## src/rtl/velocity_stream_pkg.sv

```systemverilog
// Shared types for the velocity cell streamer.
// FSM states and {vz,vy,vx} field slice positions.
package velocity_stream_pkg;

  typedef enum logic [2:0] {
    IDLE,
    RD_CNT,
    WAIT_CNT,
    STREAM,
    DRAIN,
    FIN
  } state_e;

  localparam int FIELD_W = 32;
  localparam int VX_LSB  = 0;
  localparam int VY_LSB  = 32;
  localparam int VZ_LSB  = 64;

endpackage

```

## src/rtl/vel_stream_fifo.sv

```systemverilog
// Synchronous FIFO buffering tagged read data for the stream output.
// Ports: push/push_data in, pop/pop_data out, count = occupancy.
module vel_stream_fifo #(
  parameter int WIDTH = 104,
  parameter int DEPTH = 4,
  parameter int CW    = $clog2(DEPTH + 1)
) (
  input  logic             clk,
  input  logic             rst_n,
  input  logic             push,
  input  logic [WIDTH-1:0] push_data,
  input  logic             pop,
  output logic [WIDTH-1:0] pop_data,
  output logic [CW-1:0]    count
);

  localparam int PW = (DEPTH > 1) ? $clog2(DEPTH) : 1;
  localparam logic [PW-1:0] LAST = PW'(DEPTH - 1);

  logic [WIDTH-1:0] mem [DEPTH];
  logic [PW-1:0]    wr_ptr_q, wr_ptr_d;
  logic [PW-1:0]    rd_ptr_q, rd_ptr_d;
  logic [CW-1:0]    count_q, count_d;

  function automatic logic [PW-1:0] bump(
    input logic [PW-1:0] p
  );
    return (p == LAST) ? '0 : p + PW'(1);
  endfunction

  always_comb begin
    wr_ptr_d = wr_ptr_q;
    rd_ptr_d = rd_ptr_q;
    count_d  = count_q;
    if (push) wr_ptr_d = bump(wr_ptr_q);
    if (pop)  rd_ptr_d = bump(rd_ptr_q);
    count_d = count_q + CW'(push) - CW'(pop);
  end

  always_ff @(posedge clk or negedge rst_n) begin
    if (!rst_n) begin
      wr_ptr_q <= '0;
      rd_ptr_q <= '0;
      count_q  <= '0;
    end else begin
      wr_ptr_q <= wr_ptr_d;
      rd_ptr_q <= rd_ptr_d;
      count_q  <= count_d;
    end
  end

  always_ff @(posedge clk) begin
    if (push) mem[wr_ptr_q] <= push_data;
  end

  assign pop_data = mem[rd_ptr_q];
  assign count    = count_q;

endmodule

```

## src/rtl/velocity_cell_streamer.sv

```systemverilog
// Reads a cell's particle count, streams its velocities out over
// valid/ready, and shares the RAM port with write-back traffic.
module velocity_cell_streamer #(
  parameter int DATA_WIDTH   = 96,
  parameter int PARTICLE_NUM = 220,
  parameter int ADDR_WIDTH   = 8,
  parameter int RD_LATENCY   = 1,
  parameter int FIFO_DEPTH   = 4
) (
  input  logic                  clk,
  input  logic                  rst_n,
  input  logic                  start,
  output logic                  busy,
  output logic                  done,
  output logic                  count_err,
  output logic [ADDR_WIDTH-1:0] particle_count,
  output logic [ADDR_WIDTH-1:0] mem_address,
  output logic                  mem_rden,
  output logic                  mem_wren,
  output logic [DATA_WIDTH-1:0] mem_data,
  input  logic [DATA_WIDTH-1:0] mem_q,
  output logic                  out_valid,
  input  logic                  out_ready,
  output logic [DATA_WIDTH-1:0] out_data,
  output logic [ADDR_WIDTH-1:0] out_index,
  input  logic                  wb_valid,
  input  logic [ADDR_WIDTH-1:0] wb_addr,
  input  logic [DATA_WIDTH-1:0] wb_data
);

  import velocity_stream_pkg::*;

  localparam int CW = $clog2(FIFO_DEPTH + 1);
  localparam int FW = DATA_WIDTH + ADDR_WIDTH;
  localparam logic [CW:0] DEPTH_L = (CW + 1)'(FIFO_DEPTH);
  localparam logic [ADDR_WIDTH-1:0] MAX_CNT =
    ADDR_WIDTH'(PARTICLE_NUM - 1);

  state_e                state_q, state_d;
  logic [ADDR_WIDTH-1:0] rd_addr_q, rd_addr_d;
  logic [ADDR_WIDTH-1:0] cnt_q, cnt_d;
  logic                  err_q, err_d;
  logic [CW-1:0]         inflight_q, inflight_d;
  logic [RD_LATENCY-1:0] vld_q, vld_d;
  logic [ADDR_WIDTH-1:0] tag_q [RD_LATENCY];
  logic [ADDR_WIDTH-1:0] tag_d [RD_LATENCY];

  logic                  issue;
  logic [ADDR_WIDTH-1:0] iss_addr;
  logic                  ret_valid;
  logic [ADDR_WIDTH-1:0] ret_tag;
  logic [ADDR_WIDTH-1:0] cnt_raw;
  logic                  push;
  logic                  pop;
  logic [FW-1:0]         fifo_out;
  logic [CW-1:0]         fifo_count;

  assign ret_valid = vld_q[RD_LATENCY-1];
  assign ret_tag   = tag_q[RD_LATENCY-1];
  assign cnt_raw   = mem_q[ADDR_WIDTH-1:0];
  assign out_valid = (fifo_count != '0);
  assign pop       = out_valid && out_ready;

  // Each in-flight read has a FIFO slot reserved, so pushes never
  // overflow even when the consumer stalls.
  always_comb begin
    issue = 1'b0;
    if ((state_q == RD_CNT || state_q == STREAM) && !wb_valid)
      issue = ({1'b0, fifo_count} + {1'b0, inflight_q}) < DEPTH_L;
  end

  assign iss_addr = (state_q == RD_CNT) ? '0 : rd_addr_q;
  assign push = ret_valid &&
                (state_q == STREAM || state_q == DRAIN);

  always_comb begin
    vld_d[0] = issue;
    tag_d[0] = iss_addr;
    for (int i = 1; i < RD_LATENCY; i++) begin
      vld_d[i] = vld_q[i-1];
      tag_d[i] = tag_q[i-1];
    end
  end

  always_comb begin
    state_d    = state_q;
    rd_addr_d  = rd_addr_q;
    cnt_d      = cnt_q;
    err_d      = err_q;
    inflight_d = inflight_q + CW'(issue) - CW'(ret_valid);
    unique case (state_q)
      IDLE: begin
        if (start) begin
          state_d = RD_CNT;
          err_d   = 1'b0;
        end
      end
      RD_CNT: begin
        if (issue) state_d = WAIT_CNT;
      end
      WAIT_CNT: begin
        if (ret_valid) begin
          rd_addr_d = ADDR_WIDTH'(1);
          if (cnt_raw > MAX_CNT) begin
            cnt_d = MAX_CNT;
            err_d = 1'b1;
          end else begin
            cnt_d = cnt_raw;
          end
          state_d = (cnt_raw == '0) ? FIN : STREAM;
        end
      end
      STREAM: begin
        if (issue) begin
          rd_addr_d = rd_addr_q + ADDR_WIDTH'(1);
          if (rd_addr_q == cnt_q) state_d = DRAIN;
        end
      end
      DRAIN: begin
        // Leave on the last pop so done lands the cycle after it.
        if (inflight_q == '0 &&
            (fifo_count == '0 ||
             (fifo_count == CW'(1) && pop)))
          state_d = FIN;
      end
      FIN: state_d = IDLE;
      default: state_d = IDLE;
    endcase
  end

  always_ff @(posedge clk or negedge rst_n) begin
    if (!rst_n) begin
      state_q    <= IDLE;
      rd_addr_q  <= '0;
      cnt_q      <= '0;
      err_q      <= 1'b0;
      inflight_q <= '0;
      vld_q      <= '0;
      for (int i = 0; i < RD_LATENCY; i++) tag_q[i] <= '0;
    end else begin
      state_q    <= state_d;
      rd_addr_q  <= rd_addr_d;
      cnt_q      <= cnt_d;
      err_q      <= err_d;
      inflight_q <= inflight_d;
      vld_q      <= vld_d;
      tag_q      <= tag_d;
    end
  end

  vel_stream_fifo #(
    .WIDTH(FW),
    .DEPTH(FIFO_DEPTH),
    .CW   (CW)
  ) u_fifo (
    .clk      (clk),
    .rst_n    (rst_n),
    .push     (push),
    .push_data({ret_tag, mem_q}),
    .pop      (pop),
    .pop_data (fifo_out),
    .count    (fifo_count)
  );

  always_comb begin
    mem_rden    = issue;
    mem_wren    = wb_valid;
    mem_address = '0;
    mem_data    = '0;
    unique case (1'b1)
      wb_valid: begin
        mem_address = wb_addr;
        mem_data    = wb_data;
      end
      issue:   mem_address = iss_addr;
      default: mem_address = '0;
    endcase
  end

  assign out_data  = out_valid ? fifo_out[DATA_WIDTH-1:0] : '0;
  assign out_index = out_valid ? fifo_out[FW-1:DATA_WIDTH] : '0;

  assign busy           = (state_q != IDLE);
  assign done           = (state_q == FIN);
  assign count_err      = err_q;
  assign particle_count = cnt_q;

endmodule

```

## config.mk

```make
export PLATFORM = asap7
export DESIGN_NAME = velocity_cell_streamer
export DESIGN_NICKNAME = d
export VERILOG_FILES = /design/src/rtl/velocity_stream_pkg.sv /design/src/rtl/vel_stream_fifo.sv /design/src/rtl/velocity_cell_streamer.sv
export SDC_FILE = /design/constraint.sdc
export NUM_CORES = 1
export LEC_CHECK = 0
export BUFFER_PORTS_ARGS = -buffer_cell BUFx3_ASAP7_75t_R
export CAP_MARGIN = 40
export CORE_UTILIZATION = 39
export CORNER = WC
export DETAILED_ROUTE_END_ITERATION = 8
export PLACE_DENSITY_LB_ADDON = 0.08
export SKIP_CTS_REPAIR_TIMING = 1
export SLEW_MARGIN = 0
export SYNTH_ARGS = -nofsm -noshare
export SYNTH_HDL_FRONTEND = slang
export SYNTH_HIERARCHICAL = 1
export SYNTH_MINIMUM_KEEP_SIZE = 0
export SYNTH_SLANG_ARGS = --single-unit
```

## constraint.sdc

```tcl
# times in ps, capacitances in fF
create_clock -name clk -period 740 [get_ports clk]
set_clock_uncertainty 15 [all_clocks]
set_input_delay 37 -clock clk [delete_from_list [all_inputs] [get_ports clk]]
set_output_delay 37 -clock clk [all_outputs]
set_load 1 [all_outputs]
```

# Word-level counts from Yosys, hierarchy flattened
# Memories as Yosys holds them, arrays and structs flattened.
# Index checks and enable logic that the tools add are counted.
# classes
reduce_logical	21
n_div	0
n_eq_ne	16
bitwise_logic	0
order_cmp	2
add_sub_neg	8
n_mux	26
n_shift	0
n_mul	0
# ops
cell	n
2-to-1 mux 96 bit	2
2-to-1 mux 8 bit	5
case mux 8 bit (2 select lines)	2
2-to-1 mux 3 bit	7
case mux 3 bit (5 select lines)	1
inequality test 2 bit (second input constant)	5
logical NOT 3 bit	3
adder 8 x 1 -> 8 bit (second input constant)	1
== test 8 bit	1
greater-than comparator 8 bit (second input constant)	1
logical NOT 8 bit	1
adder 3 x 1 -> 3 bit	2
== test 3 x 1 -> 1 bit (second input constant)	2
== test 3 x 2 -> 1 bit (second input constant)	2
== test 3 bit (second input constant)	2
2-to-1 mux 1 bit	6
AND reduction 6 bit	1
nonzero test 3 bit	2
subtractor 3 x 1 -> 3 bit	2
logical AND 1 bit	5
adder 2 x 1 -> 2 bit (second input constant)	2
adder 3 x 3 -> 4 bit	1
== test 2 bit (second input constant)	2
< comparator 4 x 3 -> 1 bit (second input constant)	1
9 further kinds	14
# word_totals
romBits	0
mem_count	1
register_bits	39
latch_bits	0
word_cells	84
ram_bits	416
# memory_table
memory	words	word_bits	read_ports	rd_clocked_by_memory_dff	wr	line	source
u_fifo.mem	4	104	1	0	1	vel_stream_fifo.sv:20	logic [WIDTH-1:0] mem [DEPTH];

# Longest topological paths before layout
# Gate-level depths: netlist of the first run.
# logic_depth
depth_word	7
mapped_depth	12
ltp_nobuf	8

# Modules after synthesis
# Netlist of the first run, hierarchy kept.
# modules_own_cells
module	cells_per_inst	area_per_inst_um2	instances
vel_stream_fifo	2433	289.048	1
velocity_cell_streamer	434	48.989	1

# Worst setup path before layout of the first run
# No wires, ideal clock.
# synth_path
kind	register -> register
start	register state_q[1]
end	register u_fifo.count_q[2] (netlist: u_fifo/count[2])
arrival_ps	544.3
stages_incl_launch_ff	12
synth_period_minus_slack_ps	593.5
setup_time_ps	34.2
t_required_ps	690.8
path_buffers	4
path_slack_ps	146.5
path_cell_list	DFFASRHQNx1 BUFx6f INVx1 OR3x1 AOI21x1 BUFx6f BUFx2 BUFx2 AND2x2 FAx1 XNOR2x2 XNOR2x2
# synth_via
elab_chain_cells	5
# synth_rtl
element	line	source
from (decl)	velocity_cell_streamer.sv:39	state_e state_q, state_d;
from (signal assigned)	velocity_cell_streamer.sv:141	state_q <= state_d;
== test 3 x 2 -> 1 bit / == test 3 bit (equally long branches)	velocity_cell_streamer.sv:74	(state_q == STREAM || state_q == DRAIN);
logical OR 1 bit (*)	velocity_cell_streamer.sv:74	
logical AND 1 bit (*)	velocity_cell_streamer.sv:73	assign push = ret_valid &&
named net push	velocity_cell_streamer.sv:53	logic push;
adder 3 x 1 -> 3 bit (*)	vel_stream_fifo.sv:37	count_d = count_q + CW'(push) - CW'(pop);
subtractor 3 x 1 -> 3 bit (*)	vel_stream_fifo.sv:37	
named net u_fifo.count_d[2]	vel_stream_fifo.sv:23	logic [CW-1:0] count_q, count_d;
to (signal assigned)	vel_stream_fifo.sv:48	count_q <= count_d;
to (decl)	vel_stream_fifo.sv:23	
# The timed path passes the listed nets; every way through them passes the cells marked *.
# A chain may end at the register's enable or synchronous reset.

# Final worst setup path of the first run
# layout_path
start	register u_fifo.rd_ptr_q[1]
end	output port out_data[68]
# layout_via
elab_chain_cells	2
# layout_rtl
element	line	source
from (decl)	vel_stream_fifo.sv:22	logic [PW-1:0] rd_ptr_q, rd_ptr_d;
from (signal assigned)	vel_stream_fifo.sv:47	rd_ptr_q <= rd_ptr_d;
memory (4 x 104 bit)	-	
named net fifo_out[68]	velocity_cell_streamer.sv:55	logic [FW-1:0] fifo_out;
2-to-1 mux 96 bit	velocity_cell_streamer.sv:180	assign out_data = out_valid ? fifo_out[DATA_WIDTH-1:0] : '0;
to (decl)	velocity_cell_streamer.sv:24	output logic [DATA_WIDTH-1:0] out_data,
# The timed path passes the listed nets, and every way through them passes these cells.

==> results.toml, run 1 <==
[outcome]
outcome = "finished, final reports clean"

[placement]
dpl.cell_count = 3389
gp_congestion = 0.5770
port-buffer-count = 426
hpwlAfterDp_mm = 5.274

[cts]
clk_pin_slew_ps = 24
clock_path_buffers = 3
clockRootBuffer = "BUFx8"
clock_latency_ps = 141
cts_tree = "built"
cts_htree_levels = 1
cts_buffers = 27
clkSinkCount = 455

[synthesis]
synthArstFlopShare = 0.08571
avgSynthCellArea_um2 = 0.1179
synth.top_cells.by_count = "INVx1 (457), AO21x1 (419), DFFHQNx1 (416), AND2x2 (309), OA21x2 (224)"
syn_inst = 2867
synth_area_um2 = 338.0
yosys_warnings = 33
ys_seq_area_frac = 0.4026
synthMostInstantiatedCell = "INVx1"
synth_top_cell_area_share = 0.3589
synth_flop_cell = "DFFHQNx1"
ys_top_cells_by_area = "DFFHQNx1 (36%), AO21x1 (11%), AND2x2 (8.0%)"
yosys_register_bits = 455
yosysUniqueCellTypes = 40
synth_area_leader_cell = "DFFHQNx1"

[timing]
finalSetupTns_ps = 0
fmax_mhz = 1439
tightest_slew_ps = 288.1
finalCritPeriodShare = 0.9388
setup_viol = 0
min_period_ps = 694.7
drv_slew = 0
hold_viol = 0
rsz0062_at_grt = "false"
relSlewSlack = 0.09979

[worst_setup_path]
cp-start-kind = "flop"
cp.arrival_ps = 643
end_kind = "output pin"
crit_path_max_fanout = 86
required_ps = 688
criticalPathCategory = "reg2out"

[floorplanning]
ios = 427
start_util = 0.3946
core_area_um2 = 856.6
std_cell_rows = 108
die-area_um2 = 988.5
die_x_um = 31.44
chipHeight_um = 31.44

[detailed_routing]
drt_wl_total_mm = 9.070
ant_nets = 0
vias = 27320
drc = 0
wl_m2_mm = 3.794
routed_via_density = 7.138
wl_m3_mm = 4.182
drt_iter0_markers = 536
dr_wl_m4_um = 874
dr.pass1.iters = 4
wl_per_cell_um = 2.370

[final_layout]
n_fill_cell = 4629
synthToLayoutAreaGrowth_pct = 21.02
antenna_cells = 0
instances_no_fill = 3827
nets = 3745
drive_above_1_share = 0.4463

[grt]
first_global_vias = 24140
grt_usage = 0.1026
grt_pass1_wl_mm = 13.26
grt.overflow.total = 0
grt_max_degree = 106

[power_and_ir_drop]
power_leakage_nw = 5643
powerDensity_nw_per_um2 = 7311
ir_worst_vdd_mv = 2.508

[worst_hold_path]
hold_class = "in2reg"

[flow_run]
drv_cap = 0
[flip-flops by register name, summed over array words and instances (netlist names)]
name	count
u_fifo/count	3
u_fifo/mem	416
particle_count	8
state_q	3
u_fifo/wr_ptr_q	2
u_fifo/rd_ptr_q	2
ret_valid	1
inflight_q	3
count_err	1
ret_tag	8
rd_addr_q	8
[cell type report]
type / instances / area [um2] / share of cell area
Timing Repair Buffer: 857 / 70.12 / 0.1714
Multi-Input combinational cell: 1696 / 161.9 / 0.3958
Tap cell: 271 / 7.902 / 0.01932
Sequential cell: 455 / 136.1 / 0.3327
Inverter: 462 / 20.41 / 0.04989
Clock buffer: 43 / 10.67 / 0.02609
Clock inverter: 4 / 0.2916 / 0.0007128
Tie cell: 39 / 1.706 / 0.004170
[kinds of logic after synthesis]
| logic type | count (synthesis) | share of synthesized area |
|---|---|---|
| XOR/XNOR | 19 | 0.009014 |
| adder cells (fa/ha/maj) | 2 | 0.001208 |
| buffers and inverters | 714 | 0.1182 |
| AO/OA/AOI/OAI | 780 | 0.2267 |
| flip-flops | 455 | 0.4026 |
| AND/OR/NAND/NOR | 895 | 0.2421 |
| other | 2 | 0.0002588 |
[worst paths after layout]
check / startpoint / endpoint / slack (ps) / depth (start not counted)
hold reg to reg: u_fifo/mem[0][18] / u_fifo/mem[0][18] / 82 / 2
max in group asynchronous: rst_n / ret_tag[6] / 564 / 8
min in group asynchronous: rst_n / rd_addr_q[1] / 12 / 7
setup / recovery: u_fifo/rd_ptr_q[1] / out_data[68] / 45 / 7
hold / removal: mem_q[0] / u_fifo/mem[1][0] / 10 / 5
setup reg to reg: state_q[0] / u_fifo/mem[1][59] / 56 / 8
[where the power goes]
part	switching [mW]	total [mW]	internal, mW
registers	0.124	1.13	1.00
clock network	0.203	0.439	0.236
logic	0.676	1.43	0.746
total	1.00	2.99	1.98
[placed cells by master (no fill, tap or decap), drive strengths merged, types with 8 or more instances in the layout]
cell type and count:
OA21 224, AND4 105, TIEHI 39, OR3 116, XOR2 8, OR4 110
DFFHQN 416, AO21 419, DFFASRHQN 39, AO22 8, OA211 111, AND2 309
XNOR2 11, NOR2 119, BUF 900, INV 466, AND3 12, NAND2 116
[through the flow]
stage / util / hold slack [ps] / area, um2 / setup WS (ps) / power (mW)
2_1_floorplan: - / -6.248 / 339.7 / 146.5 / 2.243
3_3_place_gp: 0.4314 / 64.42 / 369.6 / 110.9 / 2.537
3_5_place_dp: 0.4314 / 65.51 / 369.6 / 102.8 / 2.545
4_1_cts: 0.4442 / -91.86 / 380.5 / 29.36 / 2.974
5_1_grt: 0.4776 / 4.685 / 409.1 / 9.677 / 3.103
6_report: 0.4776 / 9.657 / 409.1 / 45.29 / 2.991
[critical path: stages, from the launching register on]
cell and delay [ps]:
DFFASRHQNx1 89, BUFx5 58, BUFx6f 87, NAND2x1 30, OA211x2 68, AO21x1 36
AND2x2 32, BUFx3 29
[metal layers]
| layer | vias up | global-route usage | part of all wire |
|---|---|---|---|
| M7 | - | 0 | 0 |
| M6 | 0 | 0 | 0 |
| M5 | 2 | 0.01723 | 0.024 |
| M4 | 236 | 0.03354 | 0.096 |
| M3 | 1539 | 0.2008 | 0.46 |
| M2 | 14850 | 0.2492 | 0.42 |
| M1 | 10690 | - | - |
Power figures use the tool's default switching activity.
==> inputs of run 2 (changes only) <==
Settings changed: CELL_PAD_IN_SITES_DETAIL_PLACEMENT set to 1, CELL_PAD_IN_SITES_GLOBAL_PLACEMENT set to 2, CORE_UTILIZATION 39 to 36.
==> results.toml, run 2 (synthesis gave the netlist of run 1 again) <==
[outcome]
outcome = "finished, violations left"
violations = "slew limit"

[placement]
hpwlAfterDp_mm = 5.782
dp_slack_ps = 111.2
dpl.cell_count = 3405
port-buffer-count = 426
placed_area_um2 = 370.4
gp_congestion = 0.5620

[worst_setup_path]
crit_chain = "BUFx3 -> BUFx6f -> NAND2x1 -> OA211x2 -> AO21x1 -> AND2x2 -> BUFx3"
critPathBufInv = 3
required_ps = 688
cp.arrival_ps = 640
end_kind = "output pin"
path_delay_family = "buffers and inverters"
slowest_stage = "DFFASRHQNx1"
cp-start-kind = "flop"
slowest_delay_ps = 101
criticalPathCategory = "reg2out"
crit_path_max_fanout = 66
crit_path_frequent_cell = "BUFx3"

[final_layout]
nets = 3750
synthToLayoutAreaGrowth_pct = 21.59
multiInputGateArea_um2 = 161.9
post-route-util = 0.4408
ff_latch_area_um2 = 136.1
final_area_um2 = 411.0
final_common_cell = "INVx1"
n_fill_cell = 6334
most-common-layout-cells = "INVx1 (455), BUFx3 (434), AO21x1 (419)"
instances_no_fill = 3848
antenna_cells = 0
largest_register_ffs = 416
top_register = "u_fifo/mem"
drive_above_1_share = 0.4477

[power_and_ir_drop]
power_leakage_nw = 5678
powerDensity_nw_per_um2 = 7363
report.power.total_mw = 3.026
clkPwrFrac = 0.154
comb_power_share = 0.475
ir_worst_vdd_mv = 2.276
switching_share = 0.3381
pwr-share-seq = 0.372
p_sw_mw = 1.023
power.internal_mw = 1.997

[timing]
timing.final.ws_setup_ps = 48.50
tightest_slew_ps = 384.0
finalCritPeriodShare = 0.9345
fmax_mhz = 1446
setup_viol = 0
hold_viol = 0
rsz0062_at_grt = "false"
drv_slew = 61
finalSetupTns_ps = 0
min_period_ps = 691.5
holdWs_ps = 6.042
relSlewSlack = -0.2001

[cts]
cts_buffers = 29
clock_path_buffers = 3
clock_latency_ps = 146
cts_htree_levels = 1
clockRootBuffer = "BUFx8"
cts_tree = "built"
clk_pin_slew_ps = 24
clkSinkCount = 455

[flow_run]
drv_cap = 0

[floorplanning]
core_area_um2 = 932.5
die-area_um2 = 1066
ios = 427
std_cell_rows = 113
start_util = 0.3625
chipHeight_um = 32.64
die_x_um = 32.64

[detailed_routing]
wl_per_cell_um = 2.557
routed_via_density = 7.193
ant_nets = 0
drt_iter0_markers = 488
vias = 27680
drc = 0
drt_wl_total_mm = 9.840
dr.pass1.iters = 4

[grt]
grt_max_degree = 106
grt_pass1_wl_mm = 14.24
grt_usage = 0.1033
grt.overflow.total = 0
first_global_vias = 25210

[worst_hold_path]
hold_class = "in2reg"
## run 2: layout make-up
class	count	area share
Tap cell	283	0.02008
Clock inverter	9	0.001916
Clock buffer	44	0.02710
Timing Repair Buffer	860	0.1720
Multi-Input combinational cell	1696	0.3939
Sequential cell	455	0.3311
Inverter	462	0.04966
Tie cell	39	0.004150
## run 2: layer usage
| layer | routed length (um) | track usage | vias up |
|---|---|---|---|
| M1 | - | - | 10700 |
| M2 | 4148 | 0.2445 | 15360 |
| M3 | 4686 | 0.2088 | 1330 |
| M4 | 756 | 0.03195 | 289 |
| M5 | 249 | 0.01756 | 4 |
| M6 | 0 | 0 | 0 |
| M7 | 0 | 0 | - |
## run 2: worst paths after layout
| check | from | to | slack (ps) | cells after the start |
|---|---|---|---|---|
| min reg2reg | u_fifo/mem[0][57] | u_fifo/mem[0][57] | 82 | 2 |
| min | mem_q[6] | state_q[2] | 6 | 6 |
| max in group asynchronous | rst_n | u_fifo/wr_ptr_q[1] | 644 | 7 |
| min in group asynchronous | rst_n | particle_count[0] | 8 | 7 |
| max reg2reg | state_q[2] | u_fifo/mem[1][39] | 67 | 8 |
| max | u_fifo/rd_ptr_q[1] | out_data[82] | 49 | 7 |
## run 2: power groups by stage
| stage | Sequential, mW | Clock [mW] | Combinational [mW] |
|---|---|---|---|
| 2_1_floorplan | 1.13 | 0 | 1.12 |
| 6_report | 1.13 | 0.465 | 1.44 |
| 3_5_place_dp | 1.15 | 0 | 1.41 |
| 4_1_cts | 1.13 | 0.472 | 1.42 |
| 5_1_grt | 1.14 | 0.489 | 1.52 |
| 3_3_place_gp | 1.15 | 0 | 1.40 |
## run 2: worst min-delay path, cell delays in order
cell	delay, ps
BUFx2	20
BUFx3	26
OR5x1	30
AO21x1	30
NAND2x1	14
AO31x2	31
==> inputs of run 3 (changes only) <==
Settings changed: CORE_MARGIN set to 1, PLACE_DENSITY_LB_ADDON 0.08 to 0.15.
==> results.toml, run 3 (synthesis gave the netlist of run 1 again) <==
[final_layout]
post-route-util = 0.4419
final_area_um2 = 412.0
most-common-layout-cells = "INVx1 (455), BUFx3 (434), AO21x1 (419)"
largest_register_ffs = 416
nets = 3747
antenna_cells = 0
n_fill_cell = 6401
final_common_cell = "INVx1"
top_register = "u_fifo/mem"
drive_above_1_share = 0.4471
synthToLayoutAreaGrowth_pct = 21.89

[cts]
cts_htree_levels = 1
clock_path_buffers = 3
clock_latency_ps = 147
clk_pin_slew_ps = 24
cts_buffers = 28
clockRootBuffer = "BUFx8"
cts_tree = "built"
clkSinkCount = 455

[worst_setup_path]
criticalPathCategory = "reg2out"
cp-start-kind = "flop"
cp.arrival_ps = 648
reg2reg_depth = 8
crit_path_max_fanout = 43
required_ps = 688
end_kind = "output pin"

[timing]
relSlewSlack = 0.1100
rsz0062_at_grt = "false"
finalCritPeriodShare = 0.9454
finalSetupTns_ps = 0
tightest_slew_ps = 284.8
drv_slew = 0
hold_viol = 0
min_period_ps = 699.6
fmax_mhz = 1429
setup_viol = 0
timing.final.ws_setup_ps = 40.38

[placement]
port-buffer-count = 426
dp_slack_ps = 109.1
hpwlAfterDp_mm = 5.763
placed_area_um2 = 370.5
gp_congestion = 0.5678

[power_and_ir_drop]
powerDensity_nw_per_um2 = 7436
report.power.total_mw = 3.064
power_leakage_nw = 5696
ir_worst_vdd_mv = 2.827

[grt]
grt.overflow.total = 0
grt_pass1_wl_mm = 14.37
grt_usage = 0.1052
first_global_vias = 25020
grt_max_degree = 94

[detailed_routing]
vias = 27820
drt_wl_total_mm = 9.954
routed_via_density = 7.238
wl_per_cell_um = 2.589
drt_iter0_markers = 508
drc = 0
ant_nets = 0
dr.pass1.iters = 4

[floorplanning]
core_area_um2 = 932.5
std_cell_rows = 113
start_util = 0.3625
ios = 427
chipHeight_um = 32.64
die_x_um = 32.64
die-area_um2 = 1066

[worst_hold_path]
hold_depth = 5
hold_class = "in2reg"

[flow_run]
drv_cap = 0

[outcome]
outcome = "finished, final reports clean"
[run 3: cell count changes in the layout (fill, tap and decap cells not counted)]
cell	before	now
BUFx10	7	6
BUFx2	398	397
BUFx24	0	4
BUFx4f	7	4
BUFx5	16	18
BUFx6f	13	12
CKINVDCx5p33	0	1
INVx2	3	4
INVx3	6	4
INVx5	3	0
INVx6	1	0
[run 3: layout make-up]
type                       instances  area, um2  area share
clock buffer                      46      12.52     0.03040
timing repair buffer             858      70.54      0.1712
clock inverter                     5     0.5978    0.001451
tap                              283      8.252     0.02003
multi-input combinational       1696      161.9      0.3930
tie                               39      1.706    0.004140
inverter                         462      20.41     0.04954
sequential                       455      136.1      0.3303
[run 3: power breakdown]
group          internal (mW)  switching [mW]  total (mW)  leakage, nW
registers               1.00           0.128        1.13         1200
logic                  0.747           0.689        1.44         4220
clock network          0.282           0.212       0.495          275
total                   2.03            1.03        3.06         5700
[run 3: critical path, stage by stage, from the launching register on]
cell and delay (ps):
DFFASRHQNx1 134, BUFx6f 70, BUFx5 93, NAND2x1 23
OA211x2 58, AO21x1 34, AND2x2 31, BUFx3 27
[run 3: metal layers]
metal	up-vias	routed length, um	track usage
M7	-	0	0
M6	0	0	0
M5	0	240	0.01849
M4	254	902	0.03528
M3	1440	4684	0.2094
M2	15440	4127	0.2497
M1	10690	-	-
[run 3: path summary, 6_finish.rpt]
check | end | slack, ps | start
worst max register to register | u_fifo/mem[1][56] | 64 | state_q[1]
worst min register to register | u_fifo/mem[0][89] | 82 | u_fifo/mem[0][89]
max in group asynchronous | u_fifo/wr_ptr_q[1] | 648 | rst_n
worst min-delay path | u_fifo/mem[1][1] | 7 | mem_q[1]
min in group asynchronous | particle_count[0] | 10 | rst_n
worst max-delay path | out_data[76] | 40 | u_fifo/rd_ptr_q[1]
[run 3: metrics by stage]
| step | cells | hold slack (ps) |
|---|---|---|
| floorplan | 2904 | -6.248 |
| global placement | 3406 | 63.68 |
| detailed placement | 3406 | 63.54 |
| CTS | 3457 | -102.8 |
| global route | 3844 | 2.003 |
| finish | 3844 | 7.094 |
